<file path="src/rtl/fp_seq_pkg.sv">
// Shared types and constants for the FP32 register-to-register sequencer.
// FP_SEQ_VERIFY_EN adds the VERIFY state to the state enum.
package fp_seq_pkg;

    localparam int unsigned AW_DEF   = 5;
    localparam int unsigned DW_DEF   = 32;
    localparam int unsigned SIGN_BIT = 31;

    localparam logic [31:0] FP_ONE = 32'h3F80_0000;
    localparam logic [31:0] FP_TWO = 32'h4000_0000;

`ifdef FP_SEQ_VERIFY_EN
    typedef enum logic [2:0] {
        S_IDLE   = 3'd0,
        S_RD_A   = 3'd1,
        S_RD_B   = 3'd2,
        S_EXEC   = 3'd3,
        S_WB     = 3'd4,
        S_VERIFY = 3'd5
    } state_t;
`else
    typedef enum logic [2:0] {
        S_IDLE = 3'd0,
        S_RD_A = 3'd1,
        S_RD_B = 3'd2,
        S_EXEC = 3'd3,
        S_WB   = 3'd4
    } state_t;
`endif

    // Subtract is an add with operand B's sign inverted; all other bits pass untouched.
    function automatic logic [31:0] fp_flip_sign(input logic [31:0] v, input logic neg);
        logic [31:0] r;
        r           = v;
        r[SIGN_BIT] = v[SIGN_BIT] ^ neg;
        return r;
    endfunction

endpackage

</file>
<file path="src/rtl/fp_seq_ctrl_if.sv">
// Command, register-bank and adder signals of the FP32 sequencer.
// slave = the controller, master = command source plus bank/adder environment.
interface fp_seq_ctrl_if
    import fp_seq_pkg::*;
#(
    parameter int unsigned AW = AW_DEF,
    parameter int unsigned DW = DW_DEF
);
    logic          cmd_valid;
    logic          cmd_ready;
    logic [AW-1:0] cmd_rs1;
    logic [AW-1:0] cmd_rs2;
    logic [AW-1:0] cmd_rd;
    logic          cmd_sub;
    logic          busy;
    logic          done;
    logic [AW-1:0] bank_addr;
    logic [DW-1:0] bank_wdata;
    logic          bank_we;
    logic          bank_mode;
    logic [DW-1:0] bank_rdata;
    logic [DW-1:0] add_a;
    logic [DW-1:0] add_b;
    logic [DW-1:0] add_sum;
    logic          wb_match;

    modport slave (
        input  cmd_valid, cmd_rs1, cmd_rs2, cmd_rd, cmd_sub, bank_rdata, add_sum,
        output cmd_ready, busy, done, bank_addr, bank_wdata, bank_we, bank_mode,
               add_a, add_b, wb_match
    );

    modport master (
        output cmd_valid, cmd_rs1, cmd_rs2, cmd_rd, cmd_sub, bank_rdata, add_sum,
        input  cmd_ready, busy, done, bank_addr, bank_wdata, bank_we, bank_mode,
               add_a, add_b, wb_match
    );

endinterface

</file>
<file path="src/rtl/fp_seq_wait_cnt.sv">
// Read-latency wait counter: counts while i_run, flags LAT, then wraps to zero.
module fp_seq_wait_cnt #(
    parameter int unsigned LAT = 2,
    parameter int unsigned CW  = 2
) (
    input  logic clk,
    input  logic reset,
    input  logic i_run,
    output logic o_term_c
);

    logic [CW-1:0] r_cnt;

    assign o_term_c = (r_cnt == CW'(LAT));

    always_ff @(posedge clk or negedge reset) begin
        if (!reset) begin
            r_cnt <= '0;
        end else if (!i_run || o_term_c) begin
            r_cnt <= '0;
        end else begin
            r_cnt <= r_cnt + CW'(1);
        end
    end

endmodule

</file>
<file path="src/rtl/fp_seq_ctrl.sv">
// Sequencer for one FP32 op rd <= rs1 +/- rs2: two bank reads, adder, write-back.
// FP_SEQ_VERIFY_EN: read back rd after the write and report it on wb_match.
module fp_seq_ctrl
    import fp_seq_pkg::*;
#(
    parameter int unsigned RD_LAT = 2,
    parameter int unsigned AW     = AW_DEF,
    parameter int unsigned DW     = DW_DEF
) (
    input  logic         clk,
    input  logic         reset,
    fp_seq_ctrl_if.slave bus
);

    localparam int unsigned CW = $clog2(RD_LAT + 1);

    state_t        r_state, w_state_nxt;
    logic [AW-1:0] r_rs2, w_rs2_nxt;
    logic [AW-1:0] r_rd, w_rd_nxt;
    logic          r_sub, w_sub_nxt;
    logic          r_ready, w_ready_nxt;
    logic          r_busy, w_busy_nxt;
    logic          r_done, w_done_nxt;
    logic [AW-1:0] r_addr, w_addr_nxt;
    logic [DW-1:0] r_wdata, w_wdata_nxt;
    logic          r_we, w_we_nxt;
    logic          r_mode, w_mode_nxt;
    logic [DW-1:0] r_add_a, w_add_a_nxt;
    logic [DW-1:0] r_add_b, w_add_b_nxt;
    logic          w_wait;
    logic          w_term;
`ifdef FP_SEQ_VERIFY_EN
    logic          r_match, w_match_nxt;
`endif

    fp_seq_wait_cnt #(
        .LAT (RD_LAT),
        .CW  (CW)
    ) u_wait_cnt (
        .clk      (clk),
        .reset    (reset),
        .i_run    (w_wait),
        .o_term_c (w_term)
    );

    // Next-state and next-output decode.
    always_comb begin
        w_state_nxt = r_state;
        w_rs2_nxt   = r_rs2;
        w_rd_nxt    = r_rd;
        w_sub_nxt   = r_sub;
        w_done_nxt  = 1'b0;
        w_addr_nxt  = r_addr;
        w_wdata_nxt = r_wdata;
        w_we_nxt    = r_we;
        w_mode_nxt  = r_mode;
        w_add_a_nxt = r_add_a;
        w_add_b_nxt = r_add_b;
        w_wait      = 1'b0;
`ifdef FP_SEQ_VERIFY_EN
        w_match_nxt = r_match;
`endif
        case (r_state)
            S_IDLE: begin
                if (bus.cmd_valid && r_ready) begin
                    w_rs2_nxt   = bus.cmd_rs2;
                    w_rd_nxt    = bus.cmd_rd;
                    w_sub_nxt   = bus.cmd_sub;
                    w_addr_nxt  = bus.cmd_rs1;
                    w_state_nxt = S_RD_A;
`ifdef FP_SEQ_VERIFY_EN
                    w_match_nxt = 1'b0;
`endif
                end
            end
            S_RD_A: begin
                w_wait = 1'b1;
                if (w_term) begin
                    w_add_a_nxt = bus.bank_rdata;
                    w_addr_nxt  = r_rs2;
                    w_state_nxt = S_RD_B;
                end
            end
            S_RD_B: begin
                w_wait = 1'b1;
                if (w_term) begin
                    w_add_b_nxt = fp_flip_sign(bus.bank_rdata, r_sub);
                    w_state_nxt = S_EXEC;
                end
            end
            S_EXEC: begin
                w_wdata_nxt = bus.add_sum;
                w_addr_nxt  = r_rd;
                w_we_nxt    = 1'b1;
                w_mode_nxt  = 1'b0;
                w_state_nxt = S_WB;
            end
            S_WB: begin
                // The bank commits the write on this edge; close the write window.
                w_we_nxt   = 1'b0;
                w_mode_nxt = 1'b1;
`ifdef FP_SEQ_VERIFY_EN
                w_state_nxt = S_VERIFY;
`else
                w_done_nxt  = 1'b1;
                w_state_nxt = S_IDLE;
`endif
            end
`ifdef FP_SEQ_VERIFY_EN
            S_VERIFY: begin
                w_wait = 1'b1;
                if (w_term) begin
                    w_match_nxt = (bus.bank_rdata == r_wdata);
                    w_done_nxt  = 1'b1;
                    w_state_nxt = S_IDLE;
                end
            end
`endif
            default: begin
                w_state_nxt = S_IDLE;
            end
        endcase
        w_ready_nxt = (w_state_nxt == S_IDLE);
        w_busy_nxt  = !w_ready_nxt;
    end

    // State and registered outputs.
    always_ff @(posedge clk or negedge reset) begin
        if (!reset) begin
            r_state <= S_IDLE;
            r_rs2   <= '0;
            r_rd    <= '0;
            r_sub   <= 1'b0;
            r_ready <= 1'b1;
            r_busy  <= 1'b0;
            r_done  <= 1'b0;
            r_addr  <= '0;
            r_wdata <= '0;
            r_we    <= 1'b0;
            r_mode  <= 1'b1;
            r_add_a <= '0;
            r_add_b <= '0;
`ifdef FP_SEQ_VERIFY_EN
            r_match <= 1'b0;
`endif
        end else begin
            r_state <= w_state_nxt;
            r_rs2   <= w_rs2_nxt;
            r_rd    <= w_rd_nxt;
            r_sub   <= w_sub_nxt;
            r_ready <= w_ready_nxt;
            r_busy  <= w_busy_nxt;
            r_done  <= w_done_nxt;
            r_addr  <= w_addr_nxt;
            r_wdata <= w_wdata_nxt;
            r_we    <= w_we_nxt;
            r_mode  <= w_mode_nxt;
            r_add_a <= w_add_a_nxt;
            r_add_b <= w_add_b_nxt;
`ifdef FP_SEQ_VERIFY_EN
            r_match <= w_match_nxt;
`endif
        end
    end

    assign bus.cmd_ready  = r_ready;
    assign bus.busy       = r_busy;
    assign bus.done       = r_done;
    assign bus.bank_addr  = r_addr;
    assign bus.bank_wdata = r_wdata;
    assign bus.bank_we    = r_we;
    assign bus.bank_mode  = r_mode;
    assign bus.add_a      = r_add_a;
    assign bus.add_b      = r_add_b;
`ifdef FP_SEQ_VERIFY_EN
    assign bus.wb_match   = r_match;
`else
    assign bus.wb_match   = 1'b0;
`endif

endmodule

</file>
<file path="src/flat_wrapper.sv">
// flat-port wrapper written by rule: the top's interface ports become plain ports
module fp_seq_ctrl_flat import fp_seq_pkg::*;
#(
    parameter int unsigned RD_LAT = 2,
    parameter int unsigned AW     = AW_DEF,
    parameter int unsigned DW     = DW_DEF
)
  (clk, reset, bus_cmd_valid, bus_cmd_rs1, bus_cmd_rs2, bus_cmd_rd, bus_cmd_sub, bus_bank_rdata, bus_add_sum, bus_cmd_ready, bus_busy, bus_done, bus_bank_addr, bus_bank_wdata, bus_bank_we, bus_bank_mode, bus_add_a, bus_add_b, bus_wb_match);
  fp_seq_ctrl_if #(.AW(AW), .DW(DW)) bus_i ();
  input  logic clk;
  input  logic reset;
  input wire logic [$bits(bus_i.cmd_valid)-1:0] bus_cmd_valid;
  input wire logic [$bits(bus_i.cmd_rs1)-1:0] bus_cmd_rs1;
  input wire logic [$bits(bus_i.cmd_rs2)-1:0] bus_cmd_rs2;
  input wire logic [$bits(bus_i.cmd_rd)-1:0] bus_cmd_rd;
  input wire logic [$bits(bus_i.cmd_sub)-1:0] bus_cmd_sub;
  input wire logic [$bits(bus_i.bank_rdata)-1:0] bus_bank_rdata;
  input wire logic [$bits(bus_i.add_sum)-1:0] bus_add_sum;
  output wire logic [$bits(bus_i.cmd_ready)-1:0] bus_cmd_ready;
  output wire logic [$bits(bus_i.busy)-1:0] bus_busy;
  output wire logic [$bits(bus_i.done)-1:0] bus_done;
  output wire logic [$bits(bus_i.bank_addr)-1:0] bus_bank_addr;
  output wire logic [$bits(bus_i.bank_wdata)-1:0] bus_bank_wdata;
  output wire logic [$bits(bus_i.bank_we)-1:0] bus_bank_we;
  output wire logic [$bits(bus_i.bank_mode)-1:0] bus_bank_mode;
  output wire logic [$bits(bus_i.add_a)-1:0] bus_add_a;
  output wire logic [$bits(bus_i.add_b)-1:0] bus_add_b;
  output wire logic [$bits(bus_i.wb_match)-1:0] bus_wb_match;
  assign bus_i.cmd_valid = bus_cmd_valid;
  assign bus_i.cmd_rs1 = bus_cmd_rs1;
  assign bus_i.cmd_rs2 = bus_cmd_rs2;
  assign bus_i.cmd_rd = bus_cmd_rd;
  assign bus_i.cmd_sub = bus_cmd_sub;
  assign bus_i.bank_rdata = bus_bank_rdata;
  assign bus_i.add_sum = bus_add_sum;
  assign bus_cmd_ready = bus_i.cmd_ready;
  assign bus_busy = bus_i.busy;
  assign bus_done = bus_i.done;
  assign bus_bank_addr = bus_i.bank_addr;
  assign bus_bank_wdata = bus_i.bank_wdata;
  assign bus_bank_we = bus_i.bank_we;
  assign bus_bank_mode = bus_i.bank_mode;
  assign bus_add_a = bus_i.add_a;
  assign bus_add_b = bus_i.add_b;
  assign bus_wb_match = bus_i.wb_match;
  fp_seq_ctrl #(.RD_LAT(RD_LAT), .AW(AW), .DW(DW)) u_core (.clk(clk), .reset(reset), .bus(bus_i));
endmodule
</file>
<file path="config.mk">
export PLATFORM = ihp-sg13g2
export DESIGN_NAME = fp_seq_ctrl_flat
export DESIGN_NICKNAME = d
export VERILOG_FILES = /design/src/rtl/fp_seq_pkg.sv /design/src/rtl/fp_seq_ctrl_if.sv /design/src/rtl/fp_seq_wait_cnt.sv /design/src/rtl/fp_seq_ctrl.sv /design/src/flat_wrapper.sv
export SDC_FILE = /design/constraint.sdc
export NUM_CORES = 1
export LEC_CHECK = 0
export BUFFER_PORTS_ARGS = -buffer_cell sg13g2_buf_2
export CAP_MARGIN = 20
export CELL_PAD_IN_SITES_DETAIL_PLACEMENT = 0
export CELL_PAD_IN_SITES_GLOBAL_PLACEMENT = 1
export CORE_MARGIN = 25
export CORE_UTILIZATION = 42
export DETAILED_ROUTE_END_ITERATION = 10
export HOLD_SLACK_MARGIN = 0.06
export PLACE_DENSITY = 0.92
export SETUP_SLACK_MARGIN = 0.05
export SLEW_MARGIN = 20
export SYNTH_ARGS = -nofsm -noshare
export SYNTH_HDL_FRONTEND = slang
export SYNTH_SLANG_ARGS = --single-unit
</file>
<file path="constraint.sdc">
create_clock -name clk -period 1.26 [get_ports clk]
set_input_delay 0.378 -clock clk [delete_from_list [all_inputs] [get_ports clk]]
set_output_delay 0.378 -clock clk [all_outputs]
set_load 0.05 [all_outputs]
</file>
# After elaboration in Yosys (flattened, before gate mapping)
# Cells that the tools add are included.
# op_classes
addsub	1
n_mul	0
div	0
order_cmp	0
eq_ne	7
shifts	0
muxes	12
bitwise	1
reduce_logical	13
# op_table
cell	n
$pmux W5 S3	1
$pmux W3 S4	1
$mux W5	2
$mux W3	3
$eq A3 B2 Y1 const B	2
$logic_not A3 Y1	2
$reduce_and A2 Y1	3
$pmux W1 S2	2
$eq A3 B1 Y1 const B	1
$eq A3 B3 Y1 const B	1
$reduce_and A3 Y1	1
$reduce_bool A3 Y1	1
$add A2 B1 Y2 const B	1
$eq A2 B2 Y1 const B	1
$logic_not A1 Y1	2
$mux W1	2
$mux W2	1
$ne A2 B1 Y1 const B	1
$ne A2 B2 Y1 const B	1
$reduce_bool A2 Y1	1
$reduce_or A2 Y1	1
$logic_and A1 B1 Y1	1
$logic_or A1 B1 Y1	1
$xor A1 B1 Y1	1
# word_totals
ff_bits	122
latchBits	0
mem_bits_rw	0
romBits	0
out_inout_bits	107
n_memories	0

# Longest topological paths before layout
# Gate-level depths: netlist of run 1.
# depth
ltp_word	6
depth_mapped	6

# By module
# Synthesis of run 1 repeated with hierarchy kept, for this count alone.
# hier_totals
cells_unflattened	307
area_unflattened_um2	8700.0
# by_module_without_submodules
module	instances	cells_per_inst	area_per_inst_um2	seq_area_each_um2
fp_seq_ctrl	1	301	8558.5	5878.7
fp_seq_wait_cnt	1	6	141.5	98.0

# Worst setup path after synthesis of run 1
# OpenSTA, ideal clock, no wires.
# synth_timing
path_type	input-to-reg
start	input port bus_cmd_valid
end	register u_core.r_sub
setup_time_ps	122
arrival_time_ps	992
required_ps	1138
slack_ps	146
stages	4
n_path_buf	1
path_cell_list	nand2b_1 > nor4_2 > buf_2 > mux2_1
# synth_via
elab_chain_cells	2
# synth_lines
element	line_no	text
from (decl)	flat_wrapper.sv:12	input wire logic [$bits(bus_i.cmd_valid)-1:0] bus_cmd_valid;
$logic_and A1 B1 Y1	fp_seq_ctrl.sv:65	if (bus.cmd_valid && r_ready) begin
$reduce_and A2 Y1 (no source line)	-	
to (signal assigned)	fp_seq_ctrl.sv:150	r_sub <= w_sub_nxt;
to (decl)	fp_seq_ctrl.sv:20	logic r_sub, w_sub_nxt;
# Every way passes these cells.
# A chain may end at the register's enable or synchronous reset.

# Final worst setup path of run 1
# layout_timing
start	register u_core.u_wait_cnt.r_cnt[0]
end	register u_core.r_add_b[10] (netlist: u_core.bus.add_b[10])
# layout_via
elab_chain_cells	2
# layout_lines
element	line_no	text
from (decl)	fp_seq_wait_cnt.sv:12	logic [CW-1:0] r_cnt;
from (signal assigned)	fp_seq_wait_cnt.sv:22	r_cnt <= r_cnt + CW'(1);
$eq A2 B2 Y1	fp_seq_wait_cnt.sv:14	assign o_term_c = (r_cnt == CW'(LAT));
$reduce_and A2 Y1 (no source line)	-	
to (signal assigned)	fp_seq_ctrl.sv:159	r_add_b <= w_add_b_nxt;
to (decl)	fp_seq_ctrl.sv:29	logic [DW-1:0] r_add_b, w_add_b_nxt;
# Every way passes these cells.

==> flow_summary.toml, run 1 <==
[global_route]
antenna_found_initial = 0
grt-ovfl-total = 0
grt_pass1_wl_um = 29400
grt_usage_pct = 6.99
grt_pass1_vias = 3684
grt_max_degree = 17

[detailed_routing]
post_drt_wl_per_cell_um = 34.4
vias_per_cell = 5.46
dr.pass1.iters = 4
drt-total-wl_um = 20000
drc_errors = 0
vias = 3172
drt_iter0_markers = 119
ant_nets = 0

[clock_network]
cts_tree = "built"
clkSinkCount = 122
postCtsHoldBufs = 0
cts_root_buf = "buf_8"
cts_made_buffers = 49
cts_setup_buffers = 0
cts_resized = 0
clk_path_buf_depth = 3
worstSkewPairLatency_ns = 0.36
cts_max_level = 5
clk_pin_slew_worst_paths_ns = 0.02

[pwr]
p_comb_share_pct = 32.2
swShare_pct = 30.9
powerDensity_nw_per_um2 = 1670
cellInternalPower_w = 0.0141
ir_worst_vdd_v = 0.00946
p_leak_nw = 622
pwr-share-seq_pct = 42.2
clkPwrFrac_pct = 25.7
switchingPower_w = 0.00631

[floorplanning]
core-area_sq_um = 20200
die_x_um = 195
num_rows = 37
design.die.area_sq_um = 38000
nWellTaps = 0
initial_core_util_pct = 43.7
io_pins = 190
die_h_um = 195

[cells_and_area]
fill_cells = 929
area_growth_syn_to_layout_pct = 39.0
drive_above_1_share_pct = 46.0
post-route-util_pct = 60.7
diodes = 0
final_cell_mix = "buf_2, dfrbpq_1, mux2_1"
fin_nets = 660
layout_commonest_cell = "buf_2"

[critical_path]
critPathSlowestCell = "mux2_1"
critical_path.top_delay_family = "buffers and inverters"
cp_num_buf_inv = 2
r2r_start = "u_core.u_wait_cnt.r_cnt[0]$_DFF_PN0_"
worstPathArrival_ns = 1.38
crit_type = "reg2reg"
path_cells = "nand2b_2 > nor3_2 > buf_8 > buf_1 > mux2_1"
cp-startpoint = "u_core.u_wait_cnt.r_cnt[0]$_DFF_PN0_"
crit_path_end_kind = "flop"
critical_path_required_ns = 1.50
worst-path-max-fanout = 7
cp-start-kind = "flop"
critical_path.max_stage_delay_ns = 0.22

[timing]
slew-limit-headroom_pct = 88.5
fin_crit_ns = 1.14
max_freq_mhz = 880
fin_crit_sh_pct = 90.2
setup_viol = 0
setup_tns_ns = 0
tightest_slew_ns = 0.288
finClkSkew_ns = 0.00433
rsz0062_at_grt = "false"
drv_fanout = 1
maxSlewViolCount = 0
fin_hold_ws_ns = 0.204
hold_viol = 0

[yosys]
yosysSeqAreaShare_pct = 67.8
syn-num-nets = 390
synth-seq-cells = 122
synth_compound_area_share_pct = 2.08
avgSynthCellArea_sq_um = 28.7
synthMuxAreaShare_pct = 22.9
netlist_area_sq_um = 8820
synthXorXnorAreaFrac_pct = 0.329
synth_warnings = 1
synth_simple_gate_area_share_pct = 3.00
synth_comb_area_leader = "multiplexers"
yosysUniqueCellTypes = 23
syn-instance-count = 307

[placement]
gp_congestion = 0.573
portBuffers = 188
hpwlAfterDp_um = 15700

[run]
cap_violations = 0

[run_status]
violations = "max-fanout violations"
status = "finished with violations"

[hold_path]
timing.hold.worst.start = "bus_cmd_rd[1]"
hold_class = "in2reg"
flip-flops by register name (all words and copies together) (netlist names), 2 cells and up:
signal,count
u_core.bus.add_a,32
u_core.r_state,3
u_core.bus.bank_wdata,32
u_core.bus.bank_addr,5
u_core.r_rs2,5
u_core.r_rd,5
u_core.u_wait_cnt.r_cnt,2
u_core.bus.add_b,32
metal layers:
layer	vias to the layer above	GRT usage, %	routed length, um
Metal5	-	0	0
Metal3	9	11.8	9220
Metal4	0	0	60
Metal2	1440	16.7	10700
Metal1	1723	-	-
area by class of cell:
class,instances,area (sq um),share of cell area (%)
Tie cell,1,7.26,0.0592
Inverter,7,38.1,0.311
Clock buffer,49,1500,12.3
Clock inverter,6,32.7,0.266
Sequential cell,122,5980,48.7
Multi-Input combinational cell,159,2490,20.3
Timing Repair Buffer,237,2210,18.0
through the flow:
stage | worst slack, ns | instance area (sq um) | instances | power [W]
after floorplan | 0.146 | 8820 | 307 | 0.0132
after global placement | 0.0750 | 10700 | 525 | 0.0151
after detailed placement | 0.0346 | 10700 | 526 | 0.0153
after CTS | 0.132 | 12300 | 581 | 0.0206
after global routing | 0.0620 | 12300 | 581 | 0.0212
final | 0.124 | 12300 | 581 | 0.0204
kinds of logic after synthesis:
kind of cell,count (synthesis)
xor gates and xnor gates,2
other,1
AOI/OAI and AO/OA,20
DFF,122
buffers and inverters,25
muxes,111
and+or+nand+nor,26
worst paths after layout:
| kind | to | slack, ns | cells past startpoint |
|---|---|---|---|
| setup / recovery | u_core.bus.add_b[10]$_DFFE_PN0P_ | 0.12 | 5 |
| hold / removal | u_core.r_rd[1]$_DFFE_PN0P_ | 0.20 | 2 |
| setup reg to reg | u_core.bus.add_b[10]$_DFFE_PN0P_ | 0.12 | 5 |
| hold reg to reg | u_core.u_wait_cnt.r_cnt[0]$_DFF_PN0_ | 0.28 | 1 |
| max in group asynchronous | u_core.bus.add_b[11]$_DFFE_PN0P_ | 0.40 | 4 |
| min in group asynchronous | u_core.bus.add_a[2]$_DFFE_PN0P_ | 0.28 | 1 |
synth_stat cells:
master,n,area share [%]
dfrbpq_1,122,68
mux2_1,110,23
a21oi_1,11,1.1
buf_8,8,2.1
o21ai_1,8,0.82
inv_1,7,0.43
nor2b_1,6,0.62
buf_1,5,0.41
nand2_1,5,0.41
buf_2,4,0.41
nor2_1,4,0.33
nand2b_1,2,0.21
nand2b_2,2,0.33
nor3_2,2,0.37
nor4_1,2,0.25
xnor2_1,2,0.33
a22oi_1,1,0.12
and2_1,1,0.10
buf_16,1,0.51
mux2_2,1,0.23
nand3b_1,1,0.14
nor4_2,1,0.25
tielo,1,0.082
power groups by stage:
stage               clock network, W  logic [W]  registers [W]
global placement                   0    0.00654        0.00860
finish                       0.00525    0.00657        0.00861
global route                 0.00549    0.00692        0.00877
detailed placement                 0    0.00662        0.00865
CTS                          0.00529    0.00665        0.00864
floorplan                          0    0.00203         0.0112
(Power assumes the default switching activity.)
==> run 2: changes to the inputs <==
--- a/config.mk
+++ b/config.mk
@@ -5,12 +5,13 @@
 export SDC_FILE = /design/constraint.sdc
 export NUM_CORES = 1
 export LEC_CHECK = 0
+export ABC_AREA = 1
 export BUFFER_PORTS_ARGS = -buffer_cell sg13g2_buf_2
 export CAP_MARGIN = 20
 export CELL_PAD_IN_SITES_DETAIL_PLACEMENT = 0
 export CELL_PAD_IN_SITES_GLOBAL_PLACEMENT = 1
 export CORE_MARGIN = 25
-export CORE_UTILIZATION = 42
+export CORE_UTILIZATION = 40
 export DETAILED_ROUTE_END_ITERATION = 10
 export HOLD_SLACK_MARGIN = 0.06
 export PLACE_DENSITY = 0.92
==> run 2 against run 1 <==
  * The run still ends with max-fanout violations unresolved
  * Die area up 4.9%
  * Highest routed layer unchanged
  * Global-route usage about the same
  * Non-clock buffer count up 10
  * Utilization down 4.2 points
  * Combinational power down 4.7%
  * Critical path depth up 1
  * Largest power group unchanged
==> flow_summary.toml, run 2 <==
[yosys]
yosysUniqueCellTypes = 24
yosysMostFrequentCell = "dfrbpq_1"
netlist_area_sq_um = 8950
syn-num-nets = 524
synth-seq-cells = 122
yosys-top-cells-area = "dfrbpq_1, nand2_1, o21ai_1"
avgSynthCellArea_sq_um = 20.3
synth_warnings = 1
synth_area_leader_cell = "dfrbpq_1"
yosysSeqAreaShare_pct = 66.8
synth_top_area_share_pct = 66.8
synth_commonest_cells = "dfrbpq_1, nand2_1, o21ai_1"
synth_ff_type = "dfrbpq_1"
syn-instance-count = 441

[clock_network]
clk_path_buf_depth = 3
cts_root_buf = "buf_8"
cts_tree = "built"
clkSinkCount = 122
cts_max_level = 5
cts_setup_buffers = 0
postCtsHoldBufs = 0
cts_resized = 0
clk_pin_slew_worst_paths_ns = 0.02
worstSkewPairLatency_ns = 0.36
cts_made_buffers = 49

[cells_and_area]
diodes = 0
final_cell_mix = "buf_2, dfrbpq_1, nand2_1"
drive_above_1_share_pct = 37.4
final_cells = 721
fin_nets = 800
area_growth_syn_to_layout_pct = 38.3
post-route-util_pct = 56.5
layout_commonest_cell = "buf_2"

[timing]
max_freq_mhz = 901
setup_tns_ns = 0
rsz0062_at_grt = "false"
fin_crit_sh_pct = 88.1
drv_fanout = 1
hold_viol = 0
fin_crit_ns = 1.11
setup_viol = 0
tightest_slew_ns = 0.232
maxSlewViolCount = 0
slew-limit-headroom_pct = 90.7
finClkSkew_ns = 0.00488

[run_status]
status = "finished with violations"
violations = "max-fanout violations"

[global_route]
grt_pass1_wl_um = 30700
grt_pass1_vias = 4283
metal2_usage_pct = 16.8
antenna_found_initial = 0
grt_util_metal4_pct = 0
grt_usage_pct = 7.00
grt-ovfl-total = 0
grt_max_degree = 17
busiest_layer = "Metal2"
use_metal3_pct = 11.8

[floorplanning]
num_rows = 39
io_pins = 190
die_x_um = 200
die_h_um = 200
initial_core_util_pct = 40.8
core-area_sq_um = 21900
nWellTaps = 0
design.die.area_sq_um = 39800

[run]
cap_violations = 0

[pwr]
powerDensity_nw_per_um2 = 1620
ir_worst_vdd_v = 0.0148
p_leak_nw = 711

[detailed_routing]
drt_iter0_markers = 163
vias = 3888
vias_per_cell = 5.39
ant_nets = 0
drc_errors = 0
drt-total-wl_um = 21200
dr.pass1.iters = 4
post_drt_wl_per_cell_um = 29.4

[hold_path]
hold_class = "in2reg"

[critical_path]
worstPathArrival_ns = 1.34
critical_path_required_ns = 1.49
worst-path-max-fanout = 8
crit_type = "reg2reg"
cp-start-kind = "flop"
ff2ff_setup_slack_ns = 0.15
crit_path_end_kind = "flop"

[placement]
dp_cells = 666
portBuffers = 188
hpwlAfterDp_um = 16700
gp_congestion = 0.581
-- run 2: cell types whose count changed after synthesis, moves of 3 or more --
cell     previous run  this run
mux2_1            110        29
a21oi_1            11         3
nand2_1             5       106
o21ai_1             8        76
mux2_2              1         4
nor2b_1             6         2
buf_4               0        11
nand3_1             0        12
buf_8               8         3
inv_1               7        48
-- run 2: metrics by stage --
stage	total power, W	area [sq um]	hold WS, ns	setup slack, ns
6_report	0.0201	12400	0.194	0.150
2_1_floorplan	0.0128	8950	0.242	0.252
4_1_cts	0.0202	12400	0.173	0.0845
5_1_grt	0.0209	12400	0.171	0.0533
3_3_place_gp	0.0147	10800	0.253	0.104
3_5_place_dp	0.0149	10800	0.261	0.0644
-- run 2: power by group --
part	switching, W	total, W	internal [W]
logic	0.00435	0.00626	0.00191
registers	0.000657	0.00854	0.00789
clock network	0.00148	0.00525	0.00377
-- run 2: worst paths after layout --
check	start	end	cells after the start
min in group asynchronous	reset	u_core.bus.add_a[12]$_DFFE_PN0P_	2
worst min-delay path	bus_cmd_rd[0]	u_core.r_rd[0]$_DFFE_PN0P_	3
worst max-delay path	u_core.r_state[1]$_DFF_PN0_	u_core.bus.add_b[5]$_DFFE_PN0P_	6
worst min register to register	u_core.u_wait_cnt.r_cnt[0]$_DFF_PN0_	u_core.u_wait_cnt.r_cnt[0]$_DFF_PN0_	1
worst max register to register	u_core.r_state[1]$_DFF_PN0_	u_core.bus.add_b[5]$_DFFE_PN0P_	6
max in group asynchronous	reset	u_core.bus.bank_wdata[15]$_DFFE_PN0P_	3
-- run 2: critical path, stage by stage, from the launching register on --
cell      delay [ns]
dfrbpq_1        0.25
inv_2           0.11
nor3_2          0.12
nand2_1         0.12
buf_4           0.13
buf_1           0.14
o21ai_1         0.11
-- run 2: routing by layer --
metal | up-vias | routed length, um
Metal2 | 1784 | 11200
Metal3 | 34 | 9830
Metal1 | 2070 | -
Metal4 | 0 | 113
Metal5 | - | 0
-- run 2: cells by family (layout without fill, tap and decap cells) --
logic type / after synthesis / after routing / share of synthesized area [%]
and+or+nand+nor: 133 / 133 / 11.4
AOI/OAI and AO/OA: 79 / 79 / 8.01
other: 1 / 1 / 0.0811
muxes: 33 / 33 / 6.77
buffers and inverters: 72 / 352 / 6.85
xor gates and xnor gates: 1 / 1 / 0.162
DFF: 122 / 122 / 66.8
-- run 2: area by class of cell --
type,count,area (sq um)
Inverter,50,279
Tie cell,1,7.26
Clock buffer,49,1500
Clock inverter,6,32.7
Fill cell,1118,9550
Timing Repair Buffer,247,2230
Multi-Input combinational cell,246,2360
Sequential cell,122,5980
